### config.mk
export PLATFORM = asap7
export DESIGN_NAME = pc_sequencer
export DESIGN_NICKNAME = d
export VERILOG_FILES = /design/src/rtl/pc_sequencer.sv
export SDC_FILE = /design/constraint.sdc
export NUM_CORES = 1
export LEC_CHECK = 0
export ABC_AREA = 0
export BUFFER_PORTS_ARGS = -buffer_cell BUFx2_ASAP7_75t_R
export CAP_MARGIN = 20
export CORE_ASPECT_RATIO = 1.2
export CORE_MARGIN = 2
export CORE_UTILIZATION = 30
export CORNER = BC
export CTS_CLUSTER_DIAMETER = 8
export DETAILED_ROUTE_END_ITERATION = 12
export PLACE_DENSITY = 0.51
export SYNTH_ARGS = -nofsm -noshare
export SYNTH_HDL_FRONTEND = slang
export SYNTH_SLANG_ARGS = --single-unit
### constraint.sdc
# times in ps, capacitances in fF
create_clock -name clk -period 200 [get_ports clk]
set_input_delay 10 -clock clk [delete_from_list [all_inputs] [get_ports clk]]
set_output_delay 10 -clock clk [all_outputs]
set_load 2 [all_outputs]
### src/rtl/pc_sequencer.sv
// pc_sequencer
// Control-unit FSM that walks each instruction through a fetch handshake,
// an execute/stall phase and exactly one program-counter update cycle. It
// drives the program_counter select (PS) and operand (pc_in), resolving trap,
// branch, halt and sequential advance with a fixed priority.
//
// Ports:
//   clk          system clock, rising edge
//   rst_n        asynchronous active-low reset
//   imem_ack     instruction memory has data for the current PC
//   stall        execute not ready to retire; hold in EXEC
//   br_valid     branch/jump taken, sampled in EXEC
//   br_rel       1 = PC + br_target, 0 = absolute br_target
//   br_target    branch target or two's-complement offset
//   trap         level trap request
//   halt         halt after current instruction
//   resume       leave HALT
//   imem_req     fetch request for the current PC
//   instr_valid  one-cycle pulse: fetched instruction is valid
//   fetch_err    one-cycle pulse on fetch timeout
//   PS           program_counter select: 00 hold, 01 +1, 10 load, 11 add
//   pc_in        program_counter operand
//   state        FSM state (IDLE 0, FETCH 1, EXEC 2, UPDATE 3, HALT 4)
module pc_sequencer #(
  parameter logic [31:0] TRAP_VECTOR   = 32'h0000_0004,
  parameter int unsigned FETCH_TIMEOUT = 16
) (
  input  logic        clk,
  input  logic        rst_n,
  input  logic        imem_ack,
  input  logic        stall,
  input  logic        br_valid,
  input  logic        br_rel,
  input  logic [31:0] br_target,
  input  logic        trap,
  input  logic        halt,
  input  logic        resume,
  output logic        imem_req,
  output logic        instr_valid,
  output logic        fetch_err,
  output logic [1:0]  PS,
  output logic [31:0] pc_in,
  output logic [2:0]  state
);

  typedef enum logic [2:0] {
    IDLE   = 3'd0,
    FETCH  = 3'd1,
    EXEC   = 3'd2,
    UPDATE = 3'd3,
    HALT   = 3'd4
  } state_t;

  localparam logic [1:0] PS_HOLD = 2'b00;
  localparam logic [1:0] PS_INC  = 2'b01;
  localparam logic [1:0] PS_LOAD = 2'b10;
  localparam logic [1:0] PS_ADD  = 2'b11;

  localparam bit         TIMEOUT_EN = (FETCH_TIMEOUT != 0);
  localparam logic [7:0] TIMEOUT    = 8'(FETCH_TIMEOUT);

  state_t      state_q, state_d;
  logic [7:0]  wait_q, wait_d;
  logic        req_d, iv_d, err_d;
  logic [1:0]  ps_d;
  logic [31:0] pc_in_d;

  assign state = state_q;

  // Next-state and next-output logic. Every output is computed here for the
  // state being entered and then registered, so the outputs seen in a cycle
  // always belong to the registered state of that cycle.
  always_comb begin
    state_d = state_q;
    wait_d  = wait_q;
    req_d   = 1'b0;
    iv_d    = 1'b0;
    err_d   = 1'b0;
    ps_d    = PS_HOLD;
    pc_in_d = '0;

    case (state_q)
      IDLE: begin
        state_d = FETCH;
        req_d   = 1'b1;
        wait_d  = '0;
      end

      FETCH: begin
        // A raised fetch_err marks the error cycle that follows a timeout;
        // the request is already dropped, so the trap-vector update follows.
        if (fetch_err) begin
          state_d = UPDATE;
          ps_d    = PS_LOAD;
          pc_in_d = TRAP_VECTOR;
          wait_d  = '0;
        end else if (imem_ack) begin
          state_d = EXEC;
          iv_d    = 1'b1;
          wait_d  = '0;
        end else if (TIMEOUT_EN && (wait_q + 8'd1 == TIMEOUT)) begin
          err_d  = 1'b1;
          wait_d = TIMEOUT;
        end else begin
          req_d = 1'b1;
          if (TIMEOUT_EN) wait_d = wait_q + 8'd1;
        end
      end

      EXEC: begin
        // The entry cycle (instr_valid high) hands the instruction to
        // decode/execute; its verdict is sampled from the next cycle on.
        if (!instr_valid && !stall) begin
          if (trap) begin
            state_d = UPDATE;
            ps_d    = PS_LOAD;
            pc_in_d = TRAP_VECTOR;
          end else if (br_valid) begin
            state_d = UPDATE;
            ps_d    = br_rel ? PS_ADD : PS_LOAD;
            pc_in_d = br_target;
          end else if (halt) begin
            state_d = HALT;
          end else begin
            state_d = UPDATE;
            ps_d    = PS_INC;
          end
        end
      end

      UPDATE: begin
        state_d = FETCH;
        req_d   = 1'b1;
        wait_d  = '0;
      end

      HALT: begin
        if (trap) begin
          state_d = UPDATE;
          ps_d    = PS_LOAD;
          pc_in_d = TRAP_VECTOR;
        end else if (resume) begin
          state_d = UPDATE;
          ps_d    = PS_INC;
        end
      end

      default: begin
        state_d = IDLE;
      end
    endcase
  end

  // State and output registers; reset clears everything immediately so the
  // program counter is held even if reset lands mid-update.
  always_ff @(posedge clk or negedge rst_n) begin
    if (!rst_n) begin
      state_q     <= IDLE;
      wait_q      <= '0;
      imem_req    <= 1'b0;
      instr_valid <= 1'b0;
      fetch_err   <= 1'b0;
      PS          <= PS_HOLD;
      pc_in       <= '0;
    end else begin
      state_q     <= state_d;
      wait_q      <= wait_d;
      imem_req    <= req_d;
      instr_valid <= iv_d;
      fetch_err   <= err_d;
      PS          <= ps_d;
      pc_in       <= pc_in_d;
    end
  end

endmodule
==> results.md, run 1 <==
- Worst slew pin tran: 91.6 ps
- GR Util M4: 0.0192
- Final Cycle Share: 0.965
- CTS tree: built
- Cell Area, Synth: 31.7 um^2
- Synth Register Bits: 48
- Vias in the first global route: roughly 2600
- Tot Pwr: between 0.8 and 0.9 mW
- Post-route minimum period: about 190 ps
- Layout Nets: between 400 and 500
- Leak pwr: around 26 nW
- Routed length per instance: between 1.5 and 2 um
- R2R Path End: wait_q[7]
- Unrepaired setup endpoints after global routing: no
- Post-route ant nets: 0
- Drt total wl: slightly above 800 um
- Die Wd: between 10 and 15 um
- Routability cong.: roughly 0.52
- Reg2reg path depth: 6
- Input/output buffers: 80
- Core Area: 103 um^2
- Clock latency on the worst-skew pair: roughly 44 ps
- GR Util M3: 0.0943
- Die Area: 204 um^2
- Worst-path maximum fanout: 5
- Post-Synthesis Cells: 209
- Residual DRC count: 0
- Worst endpoint required time: between 200 and 250 ps
- Async SR Flop Fraction: 1.00
- Area Growth Syn to Fin: 60.0%
- Seq/Total Area, Yosys: 0.574
- CP Launch Point: state[1]
- Clk pin slew, worst setup/hold paths: roughly 21 ps
- Worst Hold Class: input pin to flip-flop
- H-tree depth: 2
- Synth warnings: 1
- Fmax: a little over 5 GHz
- Site row count: 41
- Vias: between 2000 and 3000
- First-pass GRT wire length: between 1 and 1.5 mm
- R2r setup slk: 7 ps
- Status: finished clean
- Worst r2r src: state[1]
- Setup TNS: 0 ps
- Fin Clk Skew: ~3.0 ps
- Starting Density: 0.308
- Critical path type: flip-flop to flip-flop
- Slew headroom: 0.714
- Largest net degree at the start of global routing: 32
- Arrival @ worst endpoint: ~220 ps
- Overall Global Routing Usage: 0.0481
- DRT iter0 DRCs: 87
- Startpoint types: flip-flop
- Share of cells above drive strength 1: 0.567
- M3 Wirelength: ~360 um
- Clk sinks: 48
- Critical path endpoint: wait_q[7]
- MaxCap Viol Count: 0
- Top FF cell, synth: DFFASRHQNx1
- Setup crit end kind: flip-flop
- Finish-stage setup viols: 0
- Peak VDD IR: 5790 uV
- Vias per cell: around 4.9
- WL M4: approximately 67 um
- DRT Pass-1 Iters: 2
- N_diodes: 0
- Pwr/cell area: between 15000 and 20000 nW/um^2
- Final Hold Viols: 0
- CTS buffer count: 5
- M2 WL: ~330 um
- Max-slew violation count: 0
- I/O pin cnt: ~80
- Post-DP HPWL: slightly below 600 um
- Synth unique cells: 30
- GRT busiest layer: M2
- Total grt overflow: 0
- Mean Syn Cell Area: between 0.15 and 0.2 um^2
- Clock Path Buffers: 2
- CTS Root Buffer Type: BUFx4
- Die Span Y: ~15 um
- M2 usage: 0.104
[worst min-delay path by stage]
stage,endpoint,slack (ps),start,depth (start not counted)
3_3_place_gp,pc_in[20],24,br_target[20],2
4_1_cts,pc_in[26],0.3,br_target[26],4
5_1_grt,pc_in[25],0.5,br_target[25],4
6_report,pc_in[25],2,br_target[25],4
3_5_place_dp,instr_valid,24,rst_n,1
2_1_floorplan,PS[0],-7,rst_n,0
[sequential cells by signal, summed over array words and instances, names as in the netlist]
name and count:
fetch_err 1, wait_q 8, imem_req 1, pc_in 32
instr_valid 1, state 3, PS 2
[report_power, final]
part	internal, mW	switching [mW]	leakage [nW]	total [mW]
combinational	0.211	0.190	20.0	0.401
clock	0.0892	0.123	0.663	0.212
sequential	0.264	0.0209	4.86	0.285
total	0.565	0.334	25.6	0.899
[kinds of logic after synthesis]
logic type | share of synthesized area
flops | 0.574
compound gates | 0.113
simple gates | 0.204
buf+inv | 0.103
xor+xnor | 0.00506
other cells | 0.00138
[metal layers]
| layer | vias to the layer above | share of wire |
|---|---|---|
| M1 | 1078 | - |
| M2 | 1394 | 0.41 |
| M3 | 120 | 0.45 |
| M4 | 33 | 0.083 |
| M5 | 0 | 0.050 |
| M6 | 0 | 0 |
| M7 | - | 0 |
[through the flow]
step           utilization  instances  instance area, um^2  hold slack, ps  setup WS (ps)
2_1_floorplan            -        256                 33.8           -6.90           23.5
3_3_place_gp         0.409        421                 42.0            24.2           19.7
3_5_place_dp         0.409        421                 42.0            24.2           18.4
4_1_cts              0.489        530                 50.3           0.280           3.34
5_1_grt              0.493        535                 50.7           0.536           2.61
6_report             0.493        535                 50.7            1.58           6.90
[repair_timing]
item | 4_1_cts | 5_1_grt
setup buffers | 0 | 4
gates resized for setup | 0 | 0
endpoints found under the hold margin | 61 | 1
setup endpoints to repair | 0 | 23
hold buffers | 101 | 1
[layout by cell type, fill, tap and decap left out, drive strengths merged, types with 5 or more instances in the layout]
master and instances:
AND2 35, AND3 5, AO21 17, BUF 203, DFFASRHQN 48, INV 51
NOR2 6, OA21 5, OAI21 6, OR3 5, TIEHI 48
[synth_stat cells, drive strengths merged, types with 2 or more instances]
cell type | n | area (um^2)
NOR2 | 6 | 0.525
AND5 | 3 | 0.700
DFFASRHQN | 48 | 18.2
OA21 | 5 | 0.510
OR3 | 5 | 0.437
AND3 | 5 | 0.437
NAND2 | 4 | 0.350
AND4 | 2 | 0.204
AND2 | 35 | 3.06
AO21 | 17 | 1.49
INV | 49 | 2.29
BUF | 8 | 0.977
OAI21 | 6 | 0.700
OR2 | 4 | 0.350
OR4 | 4 | 0.408
AO32 | 2 | 0.233
[worst max-delay path: stages, from the launching register on]
cell	delay (ps)
DFFASRHQNx1	53
BUFx3	19
NAND2x1	8
OR4x1	38
BUFx3	21
OR4x1	28
NAND2x1	10
[cell type report]
cell class / instances / area (um^2)
Clock buffer: 6 / 0.685
Clock inverter: 2 / 0.175
Fill cell: 570 / 52.1
Inverter: 49 / 2.29
Multi-Input combinational cell: 103 / 10.2
Sequential cell: 48 / 18.2
Tap cell: 82 / 2.39
Tie cell: 48 / 2.10
Timing Repair Buffer: 197 / 14.7
Power figures use the tool's default switching activity.
==> run 2, diff against run 1 <==
==> constraint.sdc (replaced) <==
# times in ps, capacitances in fF
create_clock -name clk -period 245 [get_ports clk]
set_input_delay 12.25 -clock clk [delete_from_list [all_inputs] [get_ports clk]]
set_output_delay 12.25 -clock clk [all_outputs]
set_load 2 [all_outputs]
==> results.md, run 2 (same netlist as run 1, synthesis figures left out) <==
- Die Span Y: 15.3 um
- Fin Hold WS: 2.01 ps
- Vias: roughly 2500
- Clk pin slew, worst setup/hold paths: 20 ps
- Design Area, Final: roughly 47 um^2
- Crit path buf inv count: 2
- Post-DP HPWL: 567 um
- Arrival @ worst endpoint: 237 ps
- N_diodes: 0
- Final Cycle Share: 0.846
- Fin cells: around 490
- Vias per cell: ~5.0
- Finish-stage setup viols: 0
- I/O pin cnt: a little over 80
- Slew headroom: 0.467
- Clock latency on the worst-skew pair: ~44 ps
- Die Wd: approximately 13 um
- Final Core Density: 0.457
- Fmax: 4.82 GHz
- # placed instances: slightly above 400
- Worst Hold Class: input pin to flip-flop
- Worst slew pin tran: 171 ps
- DRT Pass-1 Iters: 2
- Final Hold Viols: 0
- Reg2reg path depth: 5
- CP top delay family: simple AND/OR/NAND/NOR gates
- WHS Path Cells: 4
- Slowest cell delay on critical path: roughly 69 ps
- Setup TNS: 0 ps
- Post-CTS setup buffers: 0
- DRT iter0 DRCs: 50
- Hold endpoint: PS[0]
- Drt total wl: 757 um
- Worst-path maximum fanout: 31
- Overall Global Routing Usage: 0.0451
- Layout Nets: roughly 450
- H-tree depth: 2
- R2R Path End: pc_in[22]
- Startpoint types: flip-flop
- Post-route ant nets: 0
- Clk sinks: 48
- Commonest non-fill, non-tap cell in the layout: BUFx2
- R2r setup slk: 38 ps
- Worst endpoint required time: ~280 ps
- Largest Register: pc_in
- Peak VDD IR: about 4900 uV
- Post-route minimum period: between 200 and 250 ps
- Largest net degree at the start of global routing: around 50
- First-pass GRT wire length: about 1.2 mm
- Unrepaired setup endpoints after global routing: no
- MaxCap Viol Count: 0
- Starting Density: 0.308
- Setup crit end kind: flip-flop
- Placement-stage cell area: around 40 um^2
- Leak pwr: between 20 and 25 nW
- Most frequent cells in the layout: BUFx2 (150), DFFASRHQNx1 (48), TIEHIx1 (48), INVx1 (46), AND2x2 (35)
- Max-slew violation count: 0
- WL M4: around 66 um
- Input/output buffers: 80
- Site row count: 41
- Routed length per instance: approximately 1.5 um
- Area Growth Syn to Fin: 48.0%
- CTS buffer count: 5
- Clock Path Buffers: 2
- Worst r2r src: state[1]
- M2 WL: 314 um
- Crit-path slowest cell: DFFASRHQNx1
- Largest register FFs: 32
- CTS tree: built
- M3 Wirelength: about 340 um
- Share of cells above drive strength 1: 0.518
- Fin Clk Skew: roughly 3.2 ps
- CTS Root Buffer Type: BUFx4
- Place WS: roughly 44 ps
- Vias in the first global route: 2365
- Residual DRC count: 0
- CP Cell Sequence: INVx3 > AND5x2 > AND3x1 > BUFx3 > AND2x2
- Tot Pwr: about 0.66 mW
- Die Area: between 200 and 250 um^2
- Critical path type: flip-flop to flip-flop
- Final worst slack: roughly 38 ps
- Total grt overflow: 0
- Min-delay src: trap
- Core Area: 103 um^2
- Status: finished clean
- Pwr/cell area: between 10000 and 15000 nW/um^2
- Routability cong.: 0.530
[run 2: timing repair]
| action | in CTS | in global routing |
|---|---|---|
| hold endpoints to repair | 36 | 2 |
| hold buffers | 69 | 1 |
| resized for setup | 0 | 0 |
[run 2: how the worst max path moves through the flow]
stage	endpoint	cells after the start	start
2_1_floorplan	wait_q[1]	7	state[2]
3_3_place_gp	pc_in[22]	5	state[1]
3_5_place_dp	state[0]	5	state[2]
4_1_cts	pc_in[7]	5	state[1]
5_1_grt	pc_in[24]	5	state[1]
6_report	pc_in[22]	5	state[1]
[run 2: power breakdown]
part | internal, mW | switching, mW | total, mW
Sequential | 0.216 | 0.0362 | 0.252
Clock | 0.0538 | 0.0949 | 0.149
Combinational | 0.134 | 0.125 | 0.259
Total | 0.404 | 0.256 | 0.660
[run 2: final cells by class]
| cell class | count | area [um^2] |
|---|---|---|
| clock inverter | 2 | 0.146 |
| tie | 48 | 2.10 |
| timing repair buffer | 152 | 11.1 |
| sequential | 48 | 18.2 |
| fill | 566 | 55.9 |
| inverter | 49 | 2.29 |
| tap | 82 | 2.39 |
| multi-input combinational | 103 | 10.2 |
| clock buffer | 5 | 0.510 |
[run 2: metal layers]
metal | track usage | share of wire | vias up
M7 | 0 | 0 | -
M2 | 0.0994 | 0.41 | 1326
M3 | 0.0845 | 0.45 | 109
M6 | 0 | 0 | 0
M4 | 0.0215 | 0.087 | 33
M1 | - | - | 987
M5 | 0.0159 | 0.050 | 0
[run 2: worst register-to-register path, stage delays in order, from the launching register on]
cell and delay, ps:
DFFASRHQNx1 69, INVx3 16, AND5x2 30, AND3x1 19, BUFx3 30, AND2x2 30
==> run 3, diff against run 2 <==
--- a/config.mk
+++ b/config.mk
@@ -14,7 +14,7 @@
 export CORNER = BC
 export CTS_CLUSTER_DIAMETER = 8
 export DETAILED_ROUTE_END_ITERATION = 12
-export PLACE_DENSITY = 0.51
+export PLACE_DENSITY = 0.53
 export SYNTH_ARGS = -nofsm -noshare
 export SYNTH_HDL_FRONTEND = slang
 export SYNTH_SLANG_ARGS = --single-unit
==> constraint.sdc (replaced) <==
# times in ps, capacitances in fF
create_clock -name clk -period 170 [get_ports clk]
set_input_delay 8.5 -clock clk [delete_from_list [all_inputs] [get_ports clk]]
set_output_delay 8.5 -clock clk [all_outputs]
set_load 2 [all_outputs]
==> results.md, run 3 (same netlist as run 1, synthesis figures left out) <==
- Setup crit end kind: flip-flop
- Area Growth Syn to Fin: 68.9%
- Critical path type: flip-flop to flip-flop
- Crit-path slowest cell: DFFASRHQNx1
- Fin Hold WS: around 2.8 ps
- Slowest cell delay on critical path: slightly below 50 ps
- M2 WL: between 300 and 400 um
- Layout Nets: 511
- M2 usage: 0.107
- Slew headroom: 0.809
- Input/output buffers: 80
- GR Util M4: 0.0194
- Post-route minimum period: ~170 ps
- DRT iter0 DRCs: 48
- Clock latency on the worst-skew pair: ~43 ps
- GR Util M3: 0.101
- Commonest non-fill, non-tap cell in the layout: BUFx2
- Fin Clk Skew: roughly 2.8 ps
- Die Area: 204 um^2
- Final worst slack: -0.418 ps
- WL M4: 70 um
- M3 Wirelength: roughly 390 um
- CTS Root Buffer Type: BUFx4
- Vias per cell: 4.96
- Die Span Y: roughly 15 um
- I/O pin cnt: between 80 and 90
- Final Hold Viols: 0
- Status: finished, violations left
- Place WS: -5.29 ps
- Clk sinks: 48
- Min-delay src: resume
- Final Core Density: 0.521
- Die Wd: approximately 13 um
- Worst Hold Class: input pin to flip-flop
- Final Cycle Share: 1.00
- Total grt overflow: 0
- Core Area: approximately 100 um^2
- Finish-stage setup viols: 3
- DRT Pass-1 Iters: 3
- Pwr/cell area: between 20000 and 25000 nW/um^2
- Startpoint types: flip-flop
- Largest Register: pc_in
- Worst r2r src: state[0]
- Routed length per instance: 1.54 um
- Arrival @ worst endpoint: between 200 and 250 ps
- H-tree depth: 2
- Vias in the first global route: 2743
- Worst-path maximum fanout: 8
- Starting Density: 0.308
- Worst endpoint required time: between 200 and 250 ps
- First-pass GRT wire length: ~1.3 mm
- Most frequent cells in the layout: BUFx2 (186), DFFASRHQNx1 (48), TIEHIx1 (48), INVx1 (46), AND2x2 (22)
- Residual DRC count: 0
- Routability cong.: 0.521
- Max-slew violation count: 0
- N_diodes: 0
- Overall Global Routing Usage: 0.0503
- CP Cell Sequence: BUFx3 > AND5x2 > AND3x4 > BUFx6f > AND2x2
- Site row count: 41
- MaxCap Viol Count: 0
- Peak VDD IR: approximately 7500 uV
- Unrepaired setup endpoints after global routing: yes
- Setup TNS: -1.04 ps
- GRT busiest layer: M2
- Vias: 2743
- Worst slew pin tran: 61.2 ps
- Clk pin slew, worst setup/hold paths: 21 ps
- Clock Path Buffers: 2
- Largest net degree at the start of global routing: 31
- CTS buffer count: 5
- Post-DP HPWL: between 500 and 600 um
- Leak pwr: around 28 nW
- Share of cells above drive strength 1: 0.590
- Largest register FFs: 32
- CP Launch Point: state[0]
- CTS tree: built
- Fmax: slightly below 6 GHz
- Post-route ant nets: 0
- Violated checks: setup timing
- Drt total wl: approximately 850 um
## run 3: cell count changes in the layout (fill, tap and decap cells not counted), sizes merged
cell,before,now
BUF,157,220
AND5,3,4
## run 3: worst paths after layout
| kind | slack, ps | end | cells after the start |
|---|---|---|---|
| setup reg to reg | -0.4 | pc_in[8] | 5 |
| hold / removal | 3 | PS[0] | 4 |
| min in group asynchronous | 7 | wait_q[7] | 5 |
| setup / recovery | -0.4 | pc_in[8] | 5 |
| hold reg to reg | 52 | wait_q[7] | 2 |
| max in group asynchronous | 135 | pc_in[18] | 5 |
## run 3: layout make-up
| type | instances | area, um^2 |
|---|---|---|
| sequential | 48 | 18.2 |
| timing repair buffer | 214 | 16.4 |
| clock inverter | 2 | 0.175 |
| tap | 82 | 2.39 |
| fill | 548 | 49.3 |
| tie | 48 | 2.10 |
| multi-input combinational | 104 | 11.3 |
| inverter | 49 | 2.29 |
| clock buffer | 6 | 0.685 |
## run 3: what timing repair did
item                       CTS  global route
hold endpoints to repair    54             6
hold buffers               101             6
gates resized for setup      6            17
setup buffers                3             0
setup endpoints to repair   10            42
pin swaps                    4            15
gates cloned                 2             1
## run 3: critical path: cells and delay by family, from the launching register on
family	cells	cell delay, ps
AND/OR/NAND/NOR	3	70
buffers and inverters	2	36
flip-flops	1	49
## run 3: power by group
part | leakage [nW] | total [mW] | switching [mW] | internal [mW]
Clock | 0.663 | 0.247 | 0.142 | 0.105
Combinational | 22.7 | 0.547 | 0.250 | 0.296
Sequential | 4.86 | 0.331 | 0.0195 | 0.311
## run 3: metrics by stage
| step | instances | power (mW) | cell area, um^2 |
|---|---|---|---|
| after floorplan | 256 | 0.663 | 33.9 |
| after global placement | 433 | 0.799 | 43.4 |
| after detailed placement | 433 | 0.801 | 43.4 |
| after CTS | 547 | 1.12 | 52.2 |
| after global routing | 553 | 1.17 | 53.6 |
| final | 553 | 1.12 | 53.6 |
## run 3: routing by layer
metal,up-vias,part of all wire
M2,1453,0.41
M5,0,0.056
M1,1118,-
M4,32,0.082
M6,0,0
M7,-,0
M3,140,0.45
